**src/rtl/vga_layer_mixer.sv**
```systemverilog
// rtl/vga_layer_mixer.sv - maze background plus prioritised, colour-keyed, blinking sprites
module vga_layer_mixer #(
    parameter int          TILE_LOG2      = 4,
    parameter int          MAZE_COLS_LOG2 = 6,
    parameter int          MAZE_ROWS_LOG2 = 5,
    parameter int          NUM_SPRITES    = 2,
    parameter logic [11:0] TRANSP_KEY     = 12'hF0F,
    parameter int          BLINK_BIT      = 4
) (
    input  logic                                        clk,
    input  logic                                        rst,
    input  logic                                        i_pix_valid,
    input  logic [9:0]                                  i_col,
    input  logic [9:0]                                  i_row,
    input  logic                                        i_frame_start,
    input  logic [NUM_SPRITES*(10-TILE_LOG2)-1:0]       i_spr_bcol,
    input  logic [NUM_SPRITES*(10-TILE_LOG2)-1:0]       i_spr_brow,
    input  logic [NUM_SPRITES-1:0]                      i_spr_en,
    input  logic [NUM_SPRITES-1:0]                      i_blink_mask,
    output logic [MAZE_COLS_LOG2+MAZE_ROWS_LOG2-1:0]    o_maze_addr,
    input  logic [15:0]                                 i_maze_data,
    output logic [2*TILE_LOG2-1:0]                      o_spr_addr,
    input  logic [NUM_SPRITES*16-1:0]                   i_spr_data,
    output logic                                        o_rom_en,
    output logic                                        o_pix_valid,
    output logic [3:0]                                  o_red,
    output logic [3:0]                                  o_green,
    output logic [3:0]                                  o_blue,
    output logic                                        o_collision,
    output logic [7:0]                                  o_frame_cnt
);

    localparam int TW  = 10 - TILE_LOG2;
    localparam int AW  = MAZE_COLS_LOG2 + MAZE_ROWS_LOG2;
    localparam int SPW = NUM_SPRITES * TW;

    logic [AW-1:0]          tile_col_w;
    logic [AW-1:0]          tile_row_w;

    logic                   s1_valid_q;
    logic [TW-1:0]          s1_tcol_q;
    logic [TW-1:0]          s1_trow_q;

    logic [SPW-1:0]         sh_bcol_q;
    logic [SPW-1:0]         sh_brow_q;
    logic [NUM_SPRITES-1:0] sh_en_q;
    logic [NUM_SPRITES-1:0] sh_blink_q;

    logic [7:0]             frame_cnt_q;
    logic                   sticky_q;
    logic                   collision_q;

    logic [NUM_SPRITES-1:0] vis;
    logic [11:0]            rgb_d;
    logic                   collide_now;

    logic [11:0]            rgb_q;
    logic                   pix_valid_q;

    logic [4*NUM_SPRITES+3:0] unused_hi;

    // ROM addresses come straight from the incoming coordinates; out-of-maze tiles wrap by truncation
    assign tile_col_w  = AW'(i_col >> TILE_LOG2);
    assign tile_row_w  = AW'(i_row >> TILE_LOG2);
    assign o_maze_addr = (tile_row_w << MAZE_COLS_LOG2) | tile_col_w;
    assign o_spr_addr  = {i_col[TILE_LOG2-1:0], i_row[TILE_LOG2-1:0]};
    assign o_rom_en    = i_pix_valid;

    // Stage 1: hold tile coordinates and valid while the ROM data is in flight
    always_ff @(posedge clk) begin
        if (rst) begin
            s1_valid_q <= 1'b0;
            s1_tcol_q  <= '0;
            s1_trow_q  <= '0;
        end else begin
            s1_valid_q <= i_pix_valid;
            s1_tcol_q  <= i_col[9:TILE_LOG2];
            s1_trow_q  <= i_row[9:TILE_LOG2];
        end
    end

    // Sprite state is only taken at frame start so a frame never shows a half-moved sprite
    always_ff @(posedge clk) begin
        if (rst) begin
            sh_bcol_q  <= '0;
            sh_brow_q  <= '0;
            sh_en_q    <= '0;
            sh_blink_q <= '0;
        end else if (i_frame_start) begin
            sh_bcol_q  <= i_spr_bcol;
            sh_brow_q  <= i_spr_brow;
            sh_en_q    <= i_spr_en;
            sh_blink_q <= i_blink_mask;
        end
    end

    // Layer mix: walk from lowest to highest priority so the lowest visible index wins
    always_comb begin
        vis   = '0;
        rgb_d = i_maze_data[11:0];
        for (int k = NUM_SPRITES - 1; k >= 0; k--) begin
            vis[k] = sh_en_q[k]
                   & ~(sh_blink_q[k] & frame_cnt_q[BLINK_BIT])
                   & (sh_bcol_q[k*TW +: TW] == s1_tcol_q)
                   & (sh_brow_q[k*TW +: TW] == s1_trow_q)
                   & (i_spr_data[k*16 +: 12] != TRANSP_KEY);
            if (vis[k]) begin
                rgb_d = i_spr_data[k*16 +: 12];
            end
        end
        if (!s1_valid_q) begin
            rgb_d = '0;
        end
    end

    // Two or more set bits in vis means sprites overlap on this pixel
    assign collide_now = s1_valid_q & (|(vis & (vis - NUM_SPRITES'(1))));

    // Frame counter and collision: the frame-start cycle's own event still reaches the report
    always_ff @(posedge clk) begin
        if (rst) begin
            frame_cnt_q <= '0;
            sticky_q    <= 1'b0;
            collision_q <= 1'b0;
        end else if (i_frame_start) begin
            frame_cnt_q <= frame_cnt_q + 8'd1;
            collision_q <= sticky_q | collide_now;
            sticky_q    <= 1'b0;
        end else if (collide_now) begin
            sticky_q    <= 1'b1;
        end
    end

    // Stage 2: register the mixed colour and its valid for the DAC
    always_ff @(posedge clk) begin
        if (rst) begin
            rgb_q       <= '0;
            pix_valid_q <= 1'b0;
        end else begin
            rgb_q       <= rgb_d;
            pix_valid_q <= s1_valid_q;
        end
    end

    // ROM data bits above RGB carry nothing this block uses
    always_comb begin
        unused_hi[3:0] = i_maze_data[15:12];
        for (int k = 0; k < NUM_SPRITES; k++) begin
            unused_hi[4+4*k +: 4] = i_spr_data[16*k+12 +: 4];
        end
    end

    assign o_pix_valid = pix_valid_q;
    assign o_red       = rgb_q[11:8];
    assign o_green     = rgb_q[7:4];
    assign o_blue      = rgb_q[3:0];
    assign o_collision = collision_q;
    assign o_frame_cnt = frame_cnt_q;

endmodule

```
**config.mk**
```make
export PLATFORM = asap7
export DESIGN_NAME = vga_layer_mixer
export DESIGN_NICKNAME = d
export VERILOG_FILES = /design/src/rtl/vga_layer_mixer.sv
export SDC_FILE = /design/constraint.sdc
export NUM_CORES = 1
export LEC_CHECK = 0
export BUFFER_PORTS_ARGS = -buffer_cell BUFx2_ASAP7_75t_R
export CAP_MARGIN = 20
export CELL_PAD_IN_SITES_DETAIL_PLACEMENT = 1
export CELL_PAD_IN_SITES_GLOBAL_PLACEMENT = 2
export CORE_UTILIZATION = 28
export CORNER = TC
export DETAILED_ROUTE_END_ITERATION = 6
export GPL_ROUTABILITY_DRIVEN = 0
export PLACE_DENSITY = 0.87
export SLEW_MARGIN = 20
export SYNTH_ARGS = -nofsm -noshare
export SYNTH_HDL_FRONTEND = slang
export SYNTH_SLANG_ARGS = --single-unit
```
**constraint.sdc**
```tcl
# times in ps, capacitances in fF
create_clock -name clk -period 270 [get_ports clk]
set_clock_uncertainty 5 [all_clocks]
set_input_delay 13.5 -clock clk [delete_from_list [all_inputs] [get_ports clk]]
set_output_delay 13.5 -clock clk [all_outputs]
set_load 5 [all_outputs]
```
==> results of run 1 <==
## synth_stat cells, drive strengths merged
| cell type | number |
|---|---|
| OR5 | 1 |
| NOR2 | 3 |
| BUF | 43 |
| OA21 | 13 |
| AOI22 | 1 |
| AND4 | 13 |
| OR4 | 19 |
| XOR2 | 9 |
| AND5 | 3 |
| OA211 | 40 |
| NOR3 | 2 |
| AO32 | 5 |
| AO21 | 3 |
| DFFHQN | 64 |
| XNOR2 | 26 |
| NAND3 | 3 |
| OAI22 | 1 |
| OR2 | 1 |
| INV | 44 |
| OAI21 | 1 |
| AO33 | 8 |
| NAND2 | 33 |
| AOI211 | 1 |
| AND3 | 11 |
| AND2 | 20 |
| OR3 | 4 |
## worst max path at each step
stage,start,to,slack [ps],depth (start not counted)
after floorplan,s1_tcol_q[0]$_SDFF_PP0_,o_collision$_SDFFE_PP0P_,-0.7,6
after detailed placement,s1_tcol_q[0]$_SDFF_PP0_,rgb_q[6]$_SDFF_PP0_,-11,5
after global placement,s1_tcol_q[0]$_SDFF_PP0_,rgb_q[3]$_SDFF_PP0_,-5,5
final,sh_brow_q[9]$_SDFFE_PP0P_,rgb_q[0]$_SDFF_PP0_,-12,6
after CTS,s1_trow_q[5]$_SDFF_PP0_,rgb_q[0]$_SDFF_PP0_,-10,6
after global routing,s1_trow_q[5]$_SDFF_PP0_,rgb_q[0]$_SDFF_PP0_,-19,6
## critical path, cell delays in order (launching register included)
cell	delay (ps)
DFFHQNx1	72
XOR2x2	37
OR4x1	38
OR4x1	39
BUFx6f	25
OA21x2	26
OA211x2	31
## metal layers
metal | wire length [um] | track usage (%) | up-vias
M7 | 0 | 0 | -
M6 | 0 | 0.0276 | 0
M5 | 53 | 2.20 | 2
M4 | 161 | 3.45 | 65
M3 | 665 | 13.9 | 262
M2 | 496 | 14.6 | 2218
M1 | - | - | 1729
## sequential cells by signal, summed over array words and instances, names as in the netlist
| register | count |
|---|---|
| sh_bcol_q | 12 |
| s1_tcol_q | 6 |
| o_frame_cnt | 8 |
| sh_en_q | 2 |
| o_pix_valid | 1 |
| s1_trow_q | 6 |
| s1_valid_q | 1 |
| sh_blink_q | 2 |
| o_collision | 1 |
| sh_brow_q | 12 |
| rgb_q | 12 |
| sticky_q | 1 |
## area by class of cell
cell class / count / share of cell area [%]
timing repair buffer: 262 / 27.8
inverter: 44 / 2.75
clock inverter: 5 / 0.620
clock buffer: 11 / 2.09
multi-input combinational: 221 / 36.3
tap: 96 / 3.97
sequential: 64 / 26.5
## cell families (layout without fill, tap and decap cells)
logic type,Yosys count,after routing,synth area share (%)
compound gates,73,73,17.4
simple gates,113,113,22.2
xor+xnor,35,35,11.5
buf+inv,87,322,11.0
flops,64,64,37.8
## placed cells by master (no fill, tap or decap), types with 2 or more instances in the layout
| cell type | n |
|---|---|
| AND2x2 | 20 |
| AND3x1 | 10 |
| AND4x1 | 13 |
| AND5x1 | 2 |
| AO21x1 | 2 |
| AO32x1 | 5 |
| AO33x2 | 8 |
| BUFx2 | 247 |
| BUFx3 | 10 |
| BUFx4 | 9 |
| BUFx6f | 5 |
| DFFHQNx1 | 63 |
| INVx1 | 43 |
| INVx3 | 3 |
| NAND2x1 | 33 |
| NAND3x1 | 2 |
| NOR2x1 | 3 |
| NOR3x1 | 2 |
| OA211x2 | 40 |
| OA21x2 | 13 |
| OR3x1 | 4 |
| OR4x1 | 12 |
| OR4x2 | 7 |
| XNOR2x1 | 3 |
| XNOR2x2 | 23 |
| XOR2x1 | 2 |
| XOR2x2 | 7 |
## stage by stage
step / TNS, ps / power, mW / utilization [%]
after global placement: -56.1 / 0.444 / 34.0
after floorplan: -1.42 / 0.414 / -
after global routing: -206 / 0.716 / 41.2
after detailed placement: -103 / 0.445 / 34.0
after CTS: -104 / 0.691 / 40.2
final: -138 / 0.695 / 41.2
## power groups by stage
stage	Sequential [mW]	Clock, mW	Combinational, mW
final	0.306	0.227	0.163
after global routing	0.307	0.238	0.170
after CTS	0.306	0.229	0.156
after detailed placement	0.318	0	0.127
after global placement	0.317	0	0.126
after floorplan	0.316	0	0.0984
## repair_timing
action                                 4_1_cts  5_1_grt
gates resized for setup                      2        2
setup endpoints to repair                   13       13
hold buffers                               115       19
setup buffers                                1        0
endpoints found under the hold margin       58       12
pin swaps                                    1        0
==> results.json, run 1 <==
{
  "result_of_the_run": "complete, but fails checks",
  "violated_checks": "negative setup slack",
  "detail_route.wirelength_mm": 1.38,
  "syn-instance-count": 372,
  "max_freq_mhz": 3540,
  "finalHoldViolCount": 0,
  "area_growth_syn_to_layout_pct": 43.0,
  "layout.cells.non_filler": 703,
  "switchingPower_uw": 194,
  "power.share.combinational_pct": 23.4,
  "antenna_cells": 0,
  "max-clock-path-buffers": 2,
  "swShare_pct": 27.9,
  "maxCapViolCount": 0,
  "place_hpwl_um": 941,
  "max_slew.worst_pin.slew_ps": 117,
  "holdWs_ps": 5.53,
  "ys_ff_latch": 64,
  "ir_drop_uv": 3200,
  "grt_max_degree": 58,
  "cp_data_arrival_time_ps": 335,
  "synthDominantCellAreaShare_pct": 37.8,
  "route.detailed.drc": 0,
  "timing.slew.headroom_pct": 63.4,
  "synthesis.area_um2": 49.4,
  "critical_path_class": "reg2reg",
  "post_synth.cell_area_avg_um2": 0.133,
  "leakage_dissipation_nw": 61.4,
  "clock_tree.htree_level_count": 3,
  "clkPwrFrac_pct": 32.6,
  "post_drt_via_cell_ratio": 6.08,
  "placeableCoreArea_um2": 171,
  "r2r-end": "rgb_q[0]$_SDFF_PP0_",
  "share_of_the_clock_period_used_by_the_worst_path_after_layout_pct": 105,
  "worstPathRequired_ps": 323,
  "post-place-cells": 552,
  "cp-end-kind": "flop",
  "synth.net_count": 472,
  "power_density_nw_per_um2": 9850,
  "netlist-cell-type-count": 34,
  "initialDrtViolationCount": 107,
  "fp.dieArea_um2": 233,
  "cts_made_buffers": 9,
  "die-height_um": 15.3,
  "final_critical_path_setup_slack_ps": -12.5,
  "min_to": "rgb_q[0]$_SDFF_PP0_",
  "timing.critical_path.fanout_max": 12,
  "clockRootBuffer": "BUFx4",
  "register_area_um2": 18.7,
  "worst_setup_timing_slack_at_the_placement_stage_ps": -10.8,
  "worst_r2r_path_depth": 6,
  "worst_setup_path_start_kind": "flop",
  "worst_r2r_startpoint": "sh_brow_q[9]$_SDFFE_PP0P_",
  "postPlaceCellArea_um2": 58.3,
  "internal_power_uw": 501,
  "hold_path_class": "in2reg",
  "grt_pass1_wl_mm": 2.04,
  "final.min_clock_period_ps": 282,
  "cts.sink_count": 64,
  "initial_core_util_pct": 28.8,
  "sequentialPowerShare_pct": 44.0,
  "finalInstanceArea_um2": 70.6,
  "slew_violations": 0,
  "tritoncts": "done",
  "clkTransAtPathRegs_ps": 23,
  "yosys_warning_total": 1,
  "top_level_ports": 142,
  "row_count": 48,
  "dr.pass1.iters": 4,
  "die_width_um": 15.3,
  "postRouteAntennaNets": 0,
  "yosysTopAreaCell": "DFFHQNx1",
  "drt-wirelength-per-cell_um": 1.96,
  "grt.total_usage_pct": 7.01,
  "multiInputGateArea_um2": 25.6,
  "reg2reg_slack_ps": -12,
  "globalRouteOverflowTotal": 0,
  "io_buffers": 113,
  "worst_skew_pair.late_latency_ps": 63,
  "hold_path_depth": 3,
  "final_layout_size_suffix_gt1_share_pct": 66.4,
  "num-fill-cells": 1118,
  "nets": 702,
  "final_count_of_negative_setup_slack_endpoints": 13,
  "ys_top_cells_by_area": "DFFHQNx1 (38%), OA211x2 (9.5%), XNOR2x2 (7.5%)",
  "first_global_vias": 4227,
  "rsz0062_at_grt": "true",
  "synth-seq-area-share_pct": 37.8,
  "route.vias.total": 4276,
  "hold_path_startpoint": "i_spr_data[16]"
}
Power figures use the tool's default switching activity.
==> inputs of run 2 (changes only) <==
Settings changed: BUFFER_PORTS_ARGS -buffer_cell BUFx2_ASAP7_75t_R to unset, CORE_UTILIZATION 28 to 35, DONT_BUFFER_PORTS set to 1, PLACE_DENSITY 0.87 to 0.88.
==> run 2 against run 1 <==
Effect of this change:
- the flow finishes with violations (negative hold slack, negative setup slack)
- flip-flop and latch count is the same
- cell count down 6.8%
- clock power increased by 13%
- register-to-register slack hardly changed
- count of clock-buffer cells in the layout rose by 2
- cell area decreased by 4.7%
- largest cell class unchanged
- core utilization up 7.8 points
- sequential power hardly changed
==> results.json, run 2 (synthesized netlist as in run 1, its figures left out) <==
{
  "place_hpwl_um": 836,
  "dr.pass1.iters": 4,
  "die-height_um": 13.9,
  "mostFrequentLayoutCells": "BUFx2 (211), DFFHQNx1 (63), INVx1 (43), OA211x2 (40), NAND2x1 (33)",
  "post-cts-setup-buffers": 0,
  "cts_made_buffers": 9,
  "max_freq_mhz": 3520,
  "timing.critical_path.fanout_max": 12,
  "min_to": "rgb_q[4]$_SDFF_PP0_",
  "first_global_vias": 3667,
  "area_growth_syn_to_layout_pct": 36.3,
  "clkTransAtPathRegs_ps": 24,
  "placeableCoreArea_um2": 137,
  "nets": 664,
  "cp-end-kind": "flop",
  "hold_path_depth": 3,
  "initialDrtViolationCount": 131,
  "top_level_ports": 142,
  "worstPathRequired_ps": 323,
  "worst_r2r_path_depth": 6,
  "r2r-end": "rgb_q[4]$_SDFF_PP0_",
  "worst_setup_path_start_kind": "flop",
  "layout_top_registers": "rgb_q (12), sh_bcol_q (12), sh_brow_q (12)",
  "io_buffers": 0,
  "fp.dieArea_um2": 192,
  "globalRouteOverflowTotal": 0,
  "worst_skew_pair.late_latency_ps": 64,
  "route.vias.total": 4248,
  "total_power_uw": 713,
  "leakage_dissipation_nw": 58.2,
  "final_count_of_negative_setup_slack_endpoints": 13,
  "maxCapViolCount": 0,
  "cp_data_arrival_time_ps": 337,
  "hold_path_class": "in2reg",
  "clock_tree.htree_level_count": 3,
  "max-clock-path-buffers": 2,
  "layout.cells.non_filler": 655,
  "drt-wirelength-per-cell_um": 2.32,
  "route.detailed.drc": 0,
  "grt.total_usage_pct": 7.58,
  "final.min_clock_period_ps": 284,
  "timing.slew.headroom_pct": 61.6,
  "initial_core_util_pct": 35.9,
  "final_critical_path_setup_slack_ps": -13.8,
  "holdWs_ps": -0.905,
  "power_density_nw_per_um2": 10600,
  "hold_path_startpoint": "i_spr_data[4]",
  "post-place-cells": 428,
  "slew_violations": 0,
  "rsz0062_at_grt": "true",
  "row_count": 43,
  "reg2reg_slack_ps": -14,
  "result_of_the_run": "complete, but fails checks",
  "worst_r2r_startpoint": "s1_tcol_q[0]$_SDFF_PP0_",
  "violated_checks": "negative hold slack, negative setup slack",
  "grt_pass1_wl_mm": 1.83,
  "final_common_cell": "BUFx2",
  "postRouteAntennaNets": 0,
  "cts.sink_count": 64,
  "clockRootBuffer": "BUFx4",
  "detail_route.wirelength_mm": 1.52,
  "finalHoldViolCount": 1,
  "critical_path_class": "reg2reg",
  "grt_max_degree": 58,
  "num-fill-cells": 960,
  "worst_setup_timing_slack_at_the_placement_stage_ps": -7.15,
  "final_layout_size_suffix_gt1_share_pct": 63.8,
  "share_of_the_clock_period_used_by_the_worst_path_after_layout_pct": 105,
  "die_width_um": 13.9,
  "post_drt_via_cell_ratio": 6.49,
  "ir_drop_uv": 6260,
  "max_slew.worst_pin.slew_ps": 123,
  "antenna_cells": 0,
  "tritoncts": "done"
}
==> run 2: cell types whose count changed in the layout (fill, tap and decap cells not counted), sizes merged <==
| cell | previous run | this run |
|---|---|---|
| BUF | 273 | 237 |
| INV | 49 | 47 |
==> run 2: cell type report <==
class | count | area, um2 | share of cell area [%]
multi-input cells | 221 | 25.2 | 37.5
flip-flops and latches | 64 | 18.7 | 27.8
repair buffers | 224 | 16.7 | 24.8
well taps | 86 | 2.51 | 3.73
inverters | 44 | 1.94 | 2.88
clock buffers | 13 | 1.88 | 2.80
clock inverters | 3 | 0.321 | 0.477
==> run 2: worst max path at each step <==
stage	to	slack [ps]	depth (start not counted)	startpoint
floorplan	o_collision$_SDFFE_PP0P_	-0.7	6	s1_tcol_q[0]$_SDFF_PP0_
global placement	rgb_q[10]$_SDFF_PP0_	-5	6	s1_tcol_q[0]$_SDFF_PP0_
detailed placement	rgb_q[4]$_SDFF_PP0_	-7	5	s1_tcol_q[0]$_SDFF_PP0_
CTS	rgb_q[4]$_SDFF_PP0_	-11	6	s1_tcol_q[0]$_SDFF_PP0_
global route	rgb_q[4]$_SDFF_PP0_	-18	5	s1_trow_q[5]$_SDFF_PP0_
finish	rgb_q[4]$_SDFF_PP0_	-14	6	s1_tcol_q[0]$_SDFF_PP0_
==> run 2: repair_timing <==
item                                    in CTS  in global routing
hold buffers                               101                110
hold endpoints to repair                    58                 53
endpoints found under the setup margin      13                 13
gates resized for setup                      1                  0
==> run 2: worst max-delay path, stage by stage (launching register included) <==
cell and delay, ps:
DFFHQNx2 77, XOR2x1 33, OR4x1 37, OR4x1 39, BUFx6f 26, OA21x2 26, OA211x2 32
==> run 2: power by group <==
part | leakage (nW) | internal (mW) | switching, mW | total, mW
Sequential | 14.5 | 0.292 | 0.0143 | 0.307
Combinational | 40.8 | 0.0916 | 0.0586 | 0.150
Clock | 2.95 | 0.141 | 0.115 | 0.256
==> run 2: metal layers <==
metal	vias to the layer above	track usage [%]	wire length, um	part of all wire, %
M1	1654	-	-	-
M4	86	4.97	164	11
M6	0	0.0978	0	0
M5	6	2.12	70	4.6
M3	285	15.8	809	53
M2	2217	14.1	474	31
M7	-	0	0	0
==> run 2: through the flow <==
step	hold WS (ps)	util, %	cell area (um2)	TNS [ps]
2_1_floorplan	14.5	-	49.4	-1.42
3_3_place_gp	14.8	36.2	49.7	-52.7
3_5_place_dp	14.9	36.2	49.7	-77.5
4_1_cts	-28.5	43.1	59.2	-125
5_1_grt	-4.46	49.0	67.3	-200
6_report	-0.905	49.0	67.3	-151
==> inputs of run 3 (changes only) <==
--- a/config.mk
+++ b/config.mk
@@ -9,4 +9,5 @@
 export CELL_PAD_IN_SITES_DETAIL_PLACEMENT = 1
 export CELL_PAD_IN_SITES_GLOBAL_PLACEMENT = 2
+export CORE_MARGIN = 1.5
 export CORE_UTILIZATION = 35
 export CORNER = TC
--- a/constraint.sdc
+++ b/constraint.sdc
@@ -4,3 +4,3 @@
 set_input_delay 13.5 -clock clk [delete_from_list [all_inputs] [get_ports clk]]
 set_output_delay 13.5 -clock clk [all_outputs]
-set_load 5 [all_outputs]
+set_load 2 [all_outputs]
==> run 3 against run 2 <==
Effect of this change:
- flip-flop and latch count unchanged
- die area up 15%
- sequential share of layout area about the same
- fmax up 0.29%
- worst setup slack better by 0.82 ps
- the run ends with negative setup slack unresolved
- global-route usage down 0.85 points
- cell area about the same
==> results.json, run 3 (synthesized netlist as in run 1, its figures left out) <==
{
  "slew_violations": 0,
  "route.detailed.drc": 0,
  "ir_drop_uv": 3710,
  "cts_made_buffers": 9,
  "first_global_vias": 3643,
  "cells_along_the_critical_path": "XOR2x2 -> OR4x1 -> OR4x1 -> BUFx6f -> OA21x2 -> OA211x2",
  "layout_top_registers": "rgb_q (12), sh_bcol_q (12), sh_brow_q (12)",
  "holdWs_ps": 2.52,
  "post_drt_via_cell_ratio": 6.46,
  "maxCapViolCount": 0,
  "worst_setup_path_start_kind": "flop",
  "worstPathRequired_ps": 322,
  "grt_max_degree": 57,
  "route.vias.total": 4225,
  "die-height_um": 14.9,
  "timing.slew.headroom_pct": 39.0,
  "worst_skew_pair.late_latency_ps": 64,
  "detail_route.wirelength_mm": 1.54,
  "cp-end-kind": "flop",
  "clkTransAtPathRegs_ps": 23,
  "fp.dieArea_um2": 221,
  "io_buffers": 0,
  "placeableCoreArea_um2": 137,
  "postPlaceCellArea_um2": 49.5,
  "leakage_dissipation_nw": 57.8,
  "timing.critical_path.fanout_max": 12,
  "rsz0062_at_grt": "true",
  "die_width_um": 14.9,
  "clockRootBuffer": "BUFx4",
  "cts.sink_count": 64,
  "hold_path_class": "in2reg",
  "max_freq_mhz": 3530,
  "worst_path_largest_cell_delay_ps": 68,
  "finalHoldViolCount": 0,
  "tritoncts": "done",
  "final_layout_size_suffix_gt1_share_pct": 64.3,
  "postRouteAntennaNets": 0,
  "mostFrequentLayoutCells": "BUFx2 (213), DFFHQNx1 (63), INVx1 (43), OA211x2 (40), NAND2x1 (33)",
  "share_of_the_clock_period_used_by_the_worst_path_after_layout_pct": 105,
  "dr.pass1.iters": 4,
  "result_of_the_run": "complete, but fails checks",
  "final_common_cell": "BUFx2",
  "clock_tree.htree_level_count": 3,
  "final_critical_path_setup_slack_ps": -13.0,
  "critical_path_class": "reg2reg",
  "drt-wirelength-per-cell_um": 2.35,
  "power_density_nw_per_um2": 10200,
  "globalRouteOverflowTotal": 0,
  "max_slew.worst_pin.slew_ps": 195,
  "area_growth_syn_to_layout_pct": 36.4,
  "nets": 664,
  "top_level_ports": 142,
  "finalInstanceArea_um2": 67.3,
  "grt_pass1_wl_mm": 1.88,
  "crit_path_frequent_cell": "OR4x1",
  "final.min_clock_period_ps": 283,
  "max-clock-path-buffers": 2,
  "initialDrtViolationCount": 117,
  "violated_checks": "negative setup slack",
  "row_count": 43,
  "place_hpwl_um": 873,
  "cp_data_arrival_time_ps": 335,
  "final_count_of_negative_setup_slack_endpoints": 13,
  "grt.total_usage_pct": 6.73,
  "worst_path_max_delay_cell": "DFFHQNx1",
  "antenna_cells": 0,
  "initial_core_util_pct": 35.9
}
## run 3: final timing paths
path	start	end	slack, ps	cells after the start
worst max-delay path	sh_bcol_q[9]$_SDFFE_PP0P_	rgb_q[9]$_SDFF_PP0_	-13	6
worst min register to register	o_frame_cnt[2]$_SDFFE_PP0P_	o_frame_cnt[3]$_SDFFE_PP0P_	66	2
worst min-delay path	i_spr_data[16]	rgb_q[0]$_SDFF_PP0_	3	3
worst max register to register	sh_bcol_q[9]$_SDFFE_PP0P_	rgb_q[9]$_SDFF_PP0_	-13	6
## run 3: stage by stage
step           TNS [ps]  total power [mW]  utilization [%]  instances  setup slack [ps]
2_1_floorplan     -1.42             0.406                -        372            -0.719
3_3_place_gp      -53.1             0.406             36.1        427             -4.84
3_5_place_dp      -72.5             0.407             36.1        427             -6.20
4_1_cts            -109             0.656             42.8        543             -9.60
5_1_grt            -218             0.706             49.0        654             -18.3
6_report           -151             0.688             49.0        654             -13.0
## run 3: worst max-delay path, delay by kind of cell, from the launching register on
family	cells	cell delay, ps
AND/OR/NAND/NOR	2	81
AO/OA/AOI/OAI	2	57
flip-flops	1	68
buffers and inverters	1	25
XOR/XNOR	1	36
## run 3: layout make-up
cell class,instances,area (um2)
Clock buffer,14,1.82
Inverter,44,1.94
Timing Repair Buffer,224,16.6
Tap cell,86,2.51
Clock inverter,1,0.0729
Sequential cell,64,18.7
Multi-Input combinational cell,221,25.7
Fill cell,981,70.0
## run 3: repair_timing
action	CTS	global route
pin swaps	1	2
hold buffers	101	110
resized for setup	1	4
endpoints found under the hold margin	60	54
endpoints found under the setup margin	13	13
setup buffers	0	1
## run 3: where the power goes
group,internal (mW),switching (mW),total [mW]
Sequential,0.293,0.0145,0.307
Combinational,0.0926,0.0570,0.150
Clock,0.127,0.104,0.232
## run 3: metal layers
metal | part of all wire (%) | track usage (%) | wire length (um)
M5 | 3.8 | 2.55 | 59
M4 | 11 | 3.86 | 172
M3 | 52 | 13.1 | 802
M2 | 32 | 13.4 | 498
M7 | 0.20 | 0 | 3
M6 | 0.065 | 0.0279 | 1
